--- src/rtl/instr_fetch_queue.sv ---
// Instruction fetch queue: credit-based imem requester feeding a 2-entry decode FIFO.
// Optional misaligned-fetch trap entry enabled by macro IFQ_ALIGN_CHECK_EN.
module instr_fetch_queue (
  input  logic        clk,
  input  logic        reset,
  input  logic [31:0] pc,
  input  logic        flush,
  output logic        pc_advance,
  output logic        imem_req,
  output logic [31:0] imem_addr,
  input  logic        imem_gnt,
  input  logic        imem_rvalid,
  input  logic [31:0] imem_rdata,
  output logic        instr_valid,
  input  logic        instr_ready,
  output logic [31:0] instr,
  output logic [31:0] instr_pc,
  output logic        instr_err
);

  localparam int unsigned XLEN  = 32;
  localparam int unsigned DEPTH = 2;
  localparam int unsigned CNT_W = 2;
  localparam int unsigned SUM_W = 3;
  localparam logic [XLEN-1:0] NOP_INSTR = 32'h0000_0013;

  typedef struct packed {
    logic [XLEN-1:0] instr;
    logic [XLEN-1:0] pc;
    logic            err;
  } entry_t;

  entry_t [DEPTH-1:0]           slot_q, slot_d;
  logic   [DEPTH-1:0]           slot_vld_q, slot_vld_d;
  logic   [DEPTH-1:0][XLEN-1:0] aq_q, aq_d;
  logic                         aq_rd_q, aq_rd_d;
  logic   [CNT_W-1:0]           in_flight_q, in_flight_d;
  logic   [CNT_W-1:0]           discard_q, discard_d;

  logic [XLEN-1:0]  fetch_addr;
  logic [CNT_W-1:0] occupancy;
  logic [SUM_W-1:0] owed;
  logic             credit, misalign, align_stall, align_push;
  logic             req, grant, rsp_valid, rsp_drop, rsp_accept, pop;
  logic             wr_idx;
  entry_t           rsp_entry, align_entry;

  assign fetch_addr = {pc[XLEN-1:2], 2'b00};
  assign occupancy  = CNT_W'(slot_vld_q[0]) + CNT_W'(slot_vld_q[1]);
  assign owed       = SUM_W'(in_flight_q) + SUM_W'(discard_q);

  // A request is only issued when the FIFO is guaranteed room for its response.
  assign credit = ((SUM_W'(occupancy) + SUM_W'(in_flight_q)) < SUM_W'(DEPTH)) &&
                  (discard_q == '0) && !flush && reset && !align_stall;

  assign req        = credit && !misalign;
  assign align_push = credit && misalign;
  assign grant      = req && imem_gnt;

  // Responses with nothing owed (e.g. stragglers from before a reset) are ignored.
  assign rsp_valid  = imem_rvalid && (owed != '0);
  assign rsp_drop   = rsp_valid && ((discard_q != '0) || flush);
  assign rsp_accept = rsp_valid && !rsp_drop;
  assign pop        = slot_vld_q[0] && instr_ready && !flush;
  assign wr_idx     = aq_rd_q ^ in_flight_q[0];

`ifdef IFQ_ALIGN_CHECK_EN
  logic align_stall_q, align_stall_d;

  assign misalign      = (pc[1:0] != 2'b00);
  assign align_stall   = align_stall_q;
  assign align_stall_d = flush ? 1'b0 : (align_stall_q || align_push);

  always_ff @(posedge clk) begin
    if (!reset) align_stall_q <= 1'b0;
    else        align_stall_q <= align_stall_d;
  end
`else
  logic unused_pc_lo;

  assign misalign     = 1'b0;
  assign align_stall  = 1'b0;
  assign unused_pc_lo = ^pc[1:0];
`endif

  always_comb begin
    rsp_entry       = '0;
    rsp_entry.instr = imem_rdata;
    rsp_entry.pc    = aq_q[aq_rd_q];
    align_entry       = '0;
    align_entry.instr = NOP_INSTR;
    align_entry.pc    = pc;
    align_entry.err   = 1'b1;
  end

  // Counters and issued-address queue.
  always_comb begin
    in_flight_d = in_flight_q;
    discard_d   = discard_q;
    aq_d        = aq_q;
    aq_rd_d     = aq_rd_q;
    if (flush) begin
      in_flight_d = '0;
      discard_d   = CNT_W'(owed + SUM_W'(grant) - SUM_W'(rsp_valid));
      aq_rd_d     = 1'b0;
    end else begin
      in_flight_d = in_flight_q + CNT_W'(grant) - CNT_W'(rsp_accept);
      discard_d   = discard_q - CNT_W'(rsp_drop);
      if (grant) aq_d[wr_idx] = fetch_addr;
      aq_rd_d = aq_rd_q ^ rsp_accept;
    end
  end

  // FIFO as a shift pair: slot 0 is always the head; pop first, then pushes in age order.
  always_comb begin
    slot_d     = slot_q;
    slot_vld_d = slot_vld_q;
    if (flush) begin
      slot_d     = '0;
      slot_vld_d = '0;
    end else begin
      if (pop) begin
        slot_d[0]     = slot_q[1];
        slot_vld_d[0] = slot_vld_q[1];
        slot_d[1]     = '0;
        slot_vld_d[1] = 1'b0;
      end
      if (rsp_accept) begin
        if (!slot_vld_d[0]) begin
          slot_d[0]     = rsp_entry;
          slot_vld_d[0] = 1'b1;
        end else begin
          slot_d[1]     = rsp_entry;
          slot_vld_d[1] = 1'b1;
        end
      end
      if (align_push) begin
        if (!slot_vld_d[0]) begin
          slot_d[0]     = align_entry;
          slot_vld_d[0] = 1'b1;
        end else begin
          slot_d[1]     = align_entry;
          slot_vld_d[1] = 1'b1;
        end
      end
    end
  end

  always_ff @(posedge clk) begin
    if (!reset) begin
      slot_q      <= '0;
      slot_vld_q  <= '0;
      aq_q        <= '0;
      aq_rd_q     <= 1'b0;
      in_flight_q <= '0;
      discard_q   <= '0;
    end else begin
      slot_q      <= slot_d;
      slot_vld_q  <= slot_vld_d;
      aq_q        <= aq_d;
      aq_rd_q     <= aq_rd_d;
      in_flight_q <= in_flight_d;
      discard_q   <= discard_d;
    end
  end

  assign imem_req    = req;
  assign imem_addr   = fetch_addr;
  assign pc_advance  = grant || align_push;
  assign instr_valid = slot_vld_q[0];
  assign instr       = slot_q[0].instr;
  assign instr_pc    = slot_q[0].pc;
  assign instr_err   = slot_q[0].err;

endmodule

--- config.mk ---
export PLATFORM = ihp-sg13g2
export DESIGN_NAME = instr_fetch_queue
export DESIGN_NICKNAME = d
export VERILOG_FILES = /design/src/rtl/instr_fetch_queue.sv
export SDC_FILE = /design/constraint.sdc
export NUM_CORES = 1
export LEC_CHECK = 0
export ABC_AREA = 0
export BUFFER_PORTS_ARGS = -buffer_cell sg13g2_buf_1
export CAP_MARGIN = 20
export CORE_MARGIN = 22
export CORE_UTILIZATION = 58
export CTS_CLUSTER_SIZE = 7
export DETAILED_ROUTE_END_ITERATION = 8
export PLACE_DENSITY = 0.95
export SETUP_SLACK_MARGIN = 0.4
export SLEW_MARGIN = 20
export SYNTH_ARGS = -nofsm -noshare
export SYNTH_HDL_FRONTEND = slang
export SYNTH_SLANG_ARGS = --single-unit
--- constraint.sdc ---
create_clock -name clk -period 1.61 [get_ports clk]
set_input_delay 0.161 -clock clk [delete_from_list [all_inputs] [get_ports clk]]
set_output_delay 0.161 -clock clk [all_outputs]
set_load 0.02 [all_outputs]
==> results_dict.tcl, run 1 <==
set metrics [dict create \
    clock_sinks 197 \
    cp-start-kind "flip-flop" \
    n_tap_cell 0 \
    criticalPathCategory "flip-flop to flip-flop" \
    drt_first_iter_violations 797 \
    leakage_uw 0.684 \
    post_synth_instance_area_um2 19000 \
    report.power.total_uw 11800 \
    core_um2 32100 \
    timing.clock.skew_ns 0.0118 \
    detail_route.drc_violations 0 \
    period_needed_ns 1.35 \
    detailroute.via_count 9679 \
    min_from "pc[10]" \
    tightestPinTransition_ns 0.313 \
    layout_worst_path_cycle_share_pct 83.6 \
    p_sw_uw 1930 \
    synth-warning-count 1 \
    run_status "finished with violations" \
    max-slew-margin-rel_pct 87.5 \
    gpl.final_weighted_congestion 0.574 \
    first_global_vias 8873 \
    routed_wl_um 49100 \
    start_util_pct 59.2 \
    critPathTopFamily "simple AND/OR/NAND/NOR gates" \
    synth_area_per_inst_um2 16.2 \
    clock_latency_ns 0.38 \
    ys_seq_area_share_pct 50.9 \
    max_freq_mhz 743 \
    path_cells "nor2_2 > nor4_2 > buf_2 > and2_2 > buf_16 > buf_16 > nor2_1 > nor3_1" \
    final_worst_hold_slack_ns 0.0270 \
    io-pin-count 170 \
    grt_first_pass_wirelength_um 62500 \
    p_comb_share_pct 4.5 \
    antenna_diode_instance_count 0 \
    ys_top_cells_by_area "sg13g2_dfrbpq_1 51%, sg13g2_o21ai_1 6.4%, sg13g2_buf_1 5.2%" \
    post_synth_mux_area_share_pct 6.58 \
    worstPathBufferInverterCount 3 \
    cts_made_buffers 49 \
    power_per_cell_area_nw_per_um2 468 \
    report.final.slew_viol_count 0 \
    synth-simple-area-share_pct 23.1 \
    synth_top_cell_by_area "sg13g2_dfrbpq_1" \
    pwr-share-clk_pct 38.8 \
    critPathCaptureType "flip-flop" \
    r2r_start "in_flight_q[0]$_SDFF_PP0_" \
    route.detailed.vias_per_inst 5.99 \
    r2r_setup_slack_ns 0.26 \
    synth.distinct_cells 31 \
    globalRouteTotalUtil_pct 10.6 \
    dieArea_um2 50600 \
    critical-path-top-cell-by-count "sg13g2_buf_16" \
    synth_comb_area_leader "simple AND/OR/NAND/NOR gates" \
    areaGrowthSynthToFinish_pct 32.6 \
    clk_transition_reported_paths_ns 0.03 \
    cts-htree-levels 5 \
    totalNegativeSetupSlack_ns 0 \
    fraction_of_final_layout_cells_sized_beyond_drive_strength_1_pct 22.7 \
    sequentialPowerShare_pct 56.7 \
    area_share_of_xor_xnor_cells_in_the_synthesized_design_pct 0.306 \
    antenna_violating_nets_post_route 0 \
    min-delay-path-class "input port to flip-flop" \
    die_h_um 225 \
    grt_total_ovfl 0 \
    die_width_um 225 \
    cts-root-buf "sg13g2_buf_8" \
    power_report.internal_total_uw 9840 \
    critical_path_required_ns 1.81 \
    synth_top_cell_area_share_pct 50.9 \
    synth_seq_cells 197 \
    routed_wire_length_per_instance_um 30.4 \
    worstHoldPathCells 4 \
    count_of_buffers_from_port_buffering 165 \
    hold_violations 0 \
    unrepaired_setup_endpoints_after_global_routing "true" \
    number_of_nets_in_the_finished_design 1681 \
    worst_path_max_delay_cell "sg13g2_dfrbpq_2" \
    vdd.ir_drop.worst_v 0.00986 \
    synthesized_instance_count 1172 \
    pins_over_their_fanout_limit 1 \
    dp_hpwl_um 28500 \
    worstReg2RegEnd "instr[29]$_SDFF_PP0_" \
    peak_per_stage_delay_on_the_critical_path_ns 0.22 \
    failing_checks "fanout limit" \
    finalCoreUtilization_pct 78.5 \
    switching_share_pct 16.4 \
    ctsLongestPathBuffers 3 \
    timing.critical_path.arrival_ns 1.54 \
    drv.max_cap_violation_count 0 \
    antenna_found_initial 0 \
    cts_tree "built" \
    grt_max_degree 17 \
    timing.hold.worst_endpoint "aq_q[10]$_SDFFE_PN0P_" \
    drt_pre_antenna_iters 5 \
    setup_viol_count_final 0 \
    std_cell_rows 47 \
    share_of_the_synthesized_area_in_compound_gates_ao_oa_aoi_oai_pct 6.75 \
    worst-path-max-fanout 7 \
    rr_worst_depth 8 \
]
## tightest hold or removal path, cell delays in order
cell             delay [ns]
sg13g2_buf_1           0.06
sg13g2_and2_1          0.08
sg13g2_nand2b_1        0.04
sg13g2_nand2_1         0.04
## Yosys cell counts
cell type,instances
sg13g2_a21oi_1,6
sg13g2_a22oi_1,1
sg13g2_and2_1,66
sg13g2_and3_1,1
sg13g2_and4_2,1
sg13g2_buf_1,137
sg13g2_buf_16,8
sg13g2_buf_2,14
sg13g2_buf_4,6
sg13g2_buf_8,17
sg13g2_dfrbpq_1,197
sg13g2_inv_1,66
sg13g2_mux2_1,38
sg13g2_mux2_2,28
sg13g2_nand2_1,101
sg13g2_nand2_2,59
sg13g2_nand2b_1,35
sg13g2_nand2b_2,1
sg13g2_nand3_1,36
sg13g2_nand3b_1,2
sg13g2_nor2_1,133
sg13g2_nor2b_1,6
sg13g2_nor3_1,68
sg13g2_nor4_1,1
sg13g2_nor4_2,1
sg13g2_o21ai_1,134
sg13g2_or2_1,3
sg13g2_tiehi,1
sg13g2_tielo,1
sg13g2_xnor2_1,2
sg13g2_xor2_1,2
## metrics by stage
step	worst slack [ns]	area, um2	cells
CTS	0.374	23300	1592
floorplan	0.390	20400	1369
finish	0.264	25200	1615
detailed placement	0.0635	20700	1478
global route	0.187	25200	1615
global placement	0.144	20700	1477
## cells by family (layout without fill, tap and decap cells)
kind of cell / after synthesis / count (layout)
flops: 197 / 197
mux: 66 / 66
simple gates: 514 / 514
buf+inv: 248 / 494
compound gates: 141 / 141
xor+xnor: 4 / 4
other cells: 2 / 199
## layout make-up
| type | count | area [um2] |
|---|---|---|
| Clock buffer | 50 | 1510 |
| Clock inverter | 5 | 27.2 |
| Fill cell | 1066 | 6910 |
| Inverter | 66 | 359 |
| Multi-Input combinational cell | 725 | 7630 |
| Sequential cell | 197 | 9660 |
| Tie cell | 199 | 1440 |
| Timing Repair Buffer | 373 | 4520 |
## sequential cells by signal (all words and copies together) (netlist names)
signal,cells
slot_q,65
aq_q,60
instr,32
instr_pc,32
discard_q,2
in_flight_q,2
slot_vld_q,2
aq_rd_q,1
instr_err,1
## layout by cell type (no fill, tap or decap), types with 2 or more instances in the layout
cell | synthesis | final
sg13g2_nand3_1 | 36 | 36
sg13g2_nor3_1 | 68 | 18
sg13g2_nand2_1 | 101 | 95
sg13g2_or2_1 | 3 | 3
sg13g2_a21oi_1 | 6 | 4
sg13g2_buf_4 | 6 | 8
sg13g2_nand3b_1 | 2 | 2
sg13g2_tielo | 1 | 2
sg13g2_nand2_2 | 59 | 65
sg13g2_nor4_2 | 1 | 2
sg13g2_dfrbpq_1 | 197 | 191
sg13g2_inv_1 | 66 | 71
sg13g2_nand2b_1 | 35 | 35
sg13g2_buf_2 | 14 | 26
sg13g2_nor2b_1 | 6 | 6
sg13g2_and2_2 | 0 | 3
sg13g2_mux2_1 | 38 | 38
sg13g2_and2_1 | 66 | 63
sg13g2_buf_16 | 8 | 39
sg13g2_dfrbpq_2 | 0 | 6
sg13g2_xor2_1 | 2 | 2
sg13g2_xnor2_1 | 2 | 2
sg13g2_nor2_1 | 133 | 64
sg13g2_o21ai_1 | 134 | 134
sg13g2_nor2_2 | 0 | 69
sg13g2_buf_8 | 17 | 66
sg13g2_tiehi | 1 | 197
sg13g2_mux2_2 | 28 | 28
sg13g2_buf_1 | 137 | 252
sg13g2_dlygate4sd3_1 | 0 | 32
sg13g2_a21oi_2 | 0 | 2
sg13g2_nor3_2 | 0 | 50
## worst max path at each step
stage	from	to	cells past startpoint	slack (ns)
after floorplan	discard_q[0]$_SDFF_PN0_	slot_q[100]$_SDFF_PP0_	8	0.39
after global placement	reset	aq_q[21]$_SDFFE_PN0P_	8	0.14
after detailed placement	imem_rvalid	slot_q[107]$_SDFF_PP0_	10	0.06
after CTS	in_flight_q[0]$_SDFF_PP0_	imem_req	5	0.37
after global routing	in_flight_q[1]$_SDFF_PP0_	instr[29]$_SDFF_PP0_	8	0.19
final	in_flight_q[0]$_SDFF_PP0_	instr[29]$_SDFF_PP0_	8	0.26
## metal layers
| layer | track usage (%) | vias to the layer above | share of wire, % | wire length, um |
|---|---|---|---|---|
| Metal5 | 0 | - | 0.049 | 24 |
| Metal2 | 28.9 | 4562 | 54 | 26400 |
| Metal3 | 15.0 | 604 | 37 | 18100 |
| Metal4 | 0.330 | 4 | 9.6 | 4700 |
| Metal1 | - | 4509 | - | - |
## power by group through the flow
stage | combinational (uW) | sequential [uW] | clock [uW]
after floorplan | 272 | 6730 | 0
after global placement | 357 | 6740 | 0
after detailed placement | 368 | 6740 | 0
after CTS | 438 | 6680 | 4510
after global routing | 572 | 6680 | 4770
final | 531 | 6680 | 4560
## repair_timing
action                                  in CTS  in global routing
setup buffers                               27                 23
hold buffers                                32                  0
endpoints found under the hold margin       57                  0
cloned                                       0                  0
resized for setup                           73                234
pin swaps                                   12                 58
endpoints found under the setup margin     177                173
Note: power is estimated with default switching activity, not from simulation.
==> run 2: changes to the inputs <==
clock period = 1.3 ns   (was 1.61 ns; I/O delays follow)
==> results_dict.tcl, run 2 (synthesis results as in run 1) <==
set metrics [dict create \
    r2r_setup_slack_ns -0.13 \
    antenna_diode_instance_count 0 \
    layout_top_registers "slot_q (65), aq_q (60)" \
    run_status "finished with violations" \
    route.metal3.wl_um 20500 \
    drt_first_iter_violations 1042 \
    routed_wire_length_per_instance_um 34.8 \
    placed_cell_area_um2 21200 \
    gpl.final_weighted_congestion 0.575 \
    dieArea_um2 50600 \
    max_freq_mhz 697 \
    setup_viol_count_final 58 \
    final_cell_mix "237 x sg13g2_buf_1, 197 x sg13g2_tiehi, 191 x sg13g2_dfrbpq_1" \
    clock_sinks 197 \
    leakage_uw 0.657 \
    critPathCaptureType "flip-flop" \
    grt_total_ovfl 0 \
    first_global_vias 9673 \
    criticalPathCategory "flip-flop to flip-flop" \
    timing.clock.skew_ns 0.0124 \
    routed_wl_um 57300 \
    cts-htree-levels 5 \
    grt_first_pass_wirelength_um 73900 \
    cts_made_buffers 49 \
    cts_tree "built" \
    globalRouteTotalUtil_pct 12.8 \
    report.final.slew_viol_count 0 \
    vdd.ir_drop.worst_v 0.00779 \
    antenna_found_initial 0 \
    io-pin-count 170 \
    period_needed_ns 1.43 \
    route.detailed.vias_per_inst 6.44 \
    ctsLongestPathBuffers 3 \
    cp-start-kind "flip-flop" \
    std_cell_rows 47 \
    hold_violations 0 \
    detailroute.via_count 10600 \
    totalNegativeSetupSlack_ns -1.44 \
    max-slew-margin-rel_pct 87.7 \
    areaGrowthSynthToFinish_pct 38.9 \
    clk_transition_reported_paths_ns 0.03 \
    layout.cells.most_common "sg13g2_buf_1" \
    detail_route.wirelength.metal2_um 28200 \
    unrepaired_setup_endpoints_after_global_routing "true" \
    worst_slack_at_placement_ns -0.0847 \
    count_of_buffers_from_port_buffering 165 \
    power_per_cell_area_nw_per_um2 561 \
    tightestPinTransition_ns 0.308 \
    dp_hpwl_um 28700 \
    fraction_of_final_layout_cells_sized_beyond_drive_strength_1_pct 28.1 \
    core_um2 32100 \
    start_util_pct 59.2 \
    layout_worst_path_cycle_share_pct 110 \
    n_tap_cell 0 \
    die_width_um 225 \
    largest-register "slot_q" \
    pins_over_their_fanout_limit 1 \
    number_of_nets_in_the_finished_design 1714 \
    clock_latency_ns 0.38 \
    critical_path_required_ns 1.55 \
    die_h_um 225 \
    min-delay-path-class "input port to flip-flop" \
    final_area_um2 26300 \
    worst-path-max-fanout 6 \
    fin_ws_ns -0.135 \
    failing_checks "fanout limit, setup timing" \
    max_ffs_per_register 65 \
    cts-root-buf "sg13g2_buf_8" \
    metal4_routed_length_um 8500 \
    detail_route.drc_violations 0 \
    grt_max_degree 17 \
    drt_pre_antenna_iters 5 \
    drv.max_cap_violation_count 0 \
    timing.critical_path.arrival_ns 1.69 \
    antenna_violating_nets_post_route 0 \
]
run 2: changes by cell type in the layout (fill, tap and decap cells not counted), sizes merged:
cell / delta
dlygate4sd3: +8
buf: +24
run 2: worst max-delay path, stage by stage (launching register included):
cell,delay (ns)
sg13g2_dfrbpq_2,0.20
sg13g2_buf_8,0.08
sg13g2_buf_1,0.08
sg13g2_buf_8,0.08
sg13g2_or2_1,0.08
sg13g2_a21oi_2,0.07
sg13g2_o21ai_1,0.11
sg13g2_buf_2,0.14
sg13g2_buf_16,0.10
sg13g2_buf_1,0.09
sg13g2_buf_8,0.08
sg13g2_nand3_1,0.12
sg13g2_nand2_1,0.07
run 2: timing repair:
item | CTS | global route
pin swaps | 63 | 50
hold buffers | 40 | 0
endpoints found under the hold margin | 72 | 0
setup buffers | 49 | 19
gates resized for setup | 149 | 179
setup endpoints to repair | 198 | 207
run 2: worst paths after layout:
kind | depth (start not counted) | to | startpoint
hold / removal | 4 | aq_q[16]$_SDFFE_PN0P_ | pc[16]
setup reg to reg | 12 | aq_q[2]$_SDFFE_PN0P_ | in_flight_q[0]$_SDFF_PP0_
setup / recovery | 12 | aq_q[2]$_SDFFE_PN0P_ | in_flight_q[0]$_SDFF_PP0_
hold reg to reg | 1 | slot_q[65]$_SDFF_PP0_ | slot_q[65]$_SDFF_PP0_
run 2: area by class of cell:
cell class	instances	area, um2
clock buffer	49	1500
sequential	197	9660
inverter	66	361
tie	199	1440
timing repair buffer	406	5440
fill	913	5720
multi-input combinational	725	7910
clock inverter	5	27.2
run 2: power breakdown:
part	total [uW]	switching, uW	internal, uW
logic	758	449	309
registers	8270	18.8	8250
clock network	5740	2070	3670
total	14800	2540	12200
run 2: metrics by stage:
stage / instances / power [uW] / util, % / hold WS [ns]
2_1_floorplan: 1369 / 8690 / - / 0.223
3_3_place_gp: 1485 / 8800 / 66.0 / 0.268
3_5_place_dp: 1485 / 8820 / 66.0 / 0.273
4_1_cts: 1628 / 14400 / 77.4 / 0.000818
5_1_grt: 1647 / 15000 / 82.1 / 0.00180
6_report: 1647 / 14800 / 82.1 / 0.0234
run 2: layer usage:
layer,GRT usage [%],share of wire (%)
Metal5,0,0.12
Metal4,2.14,15
Metal3,16.3,36
Metal2,35.3,49
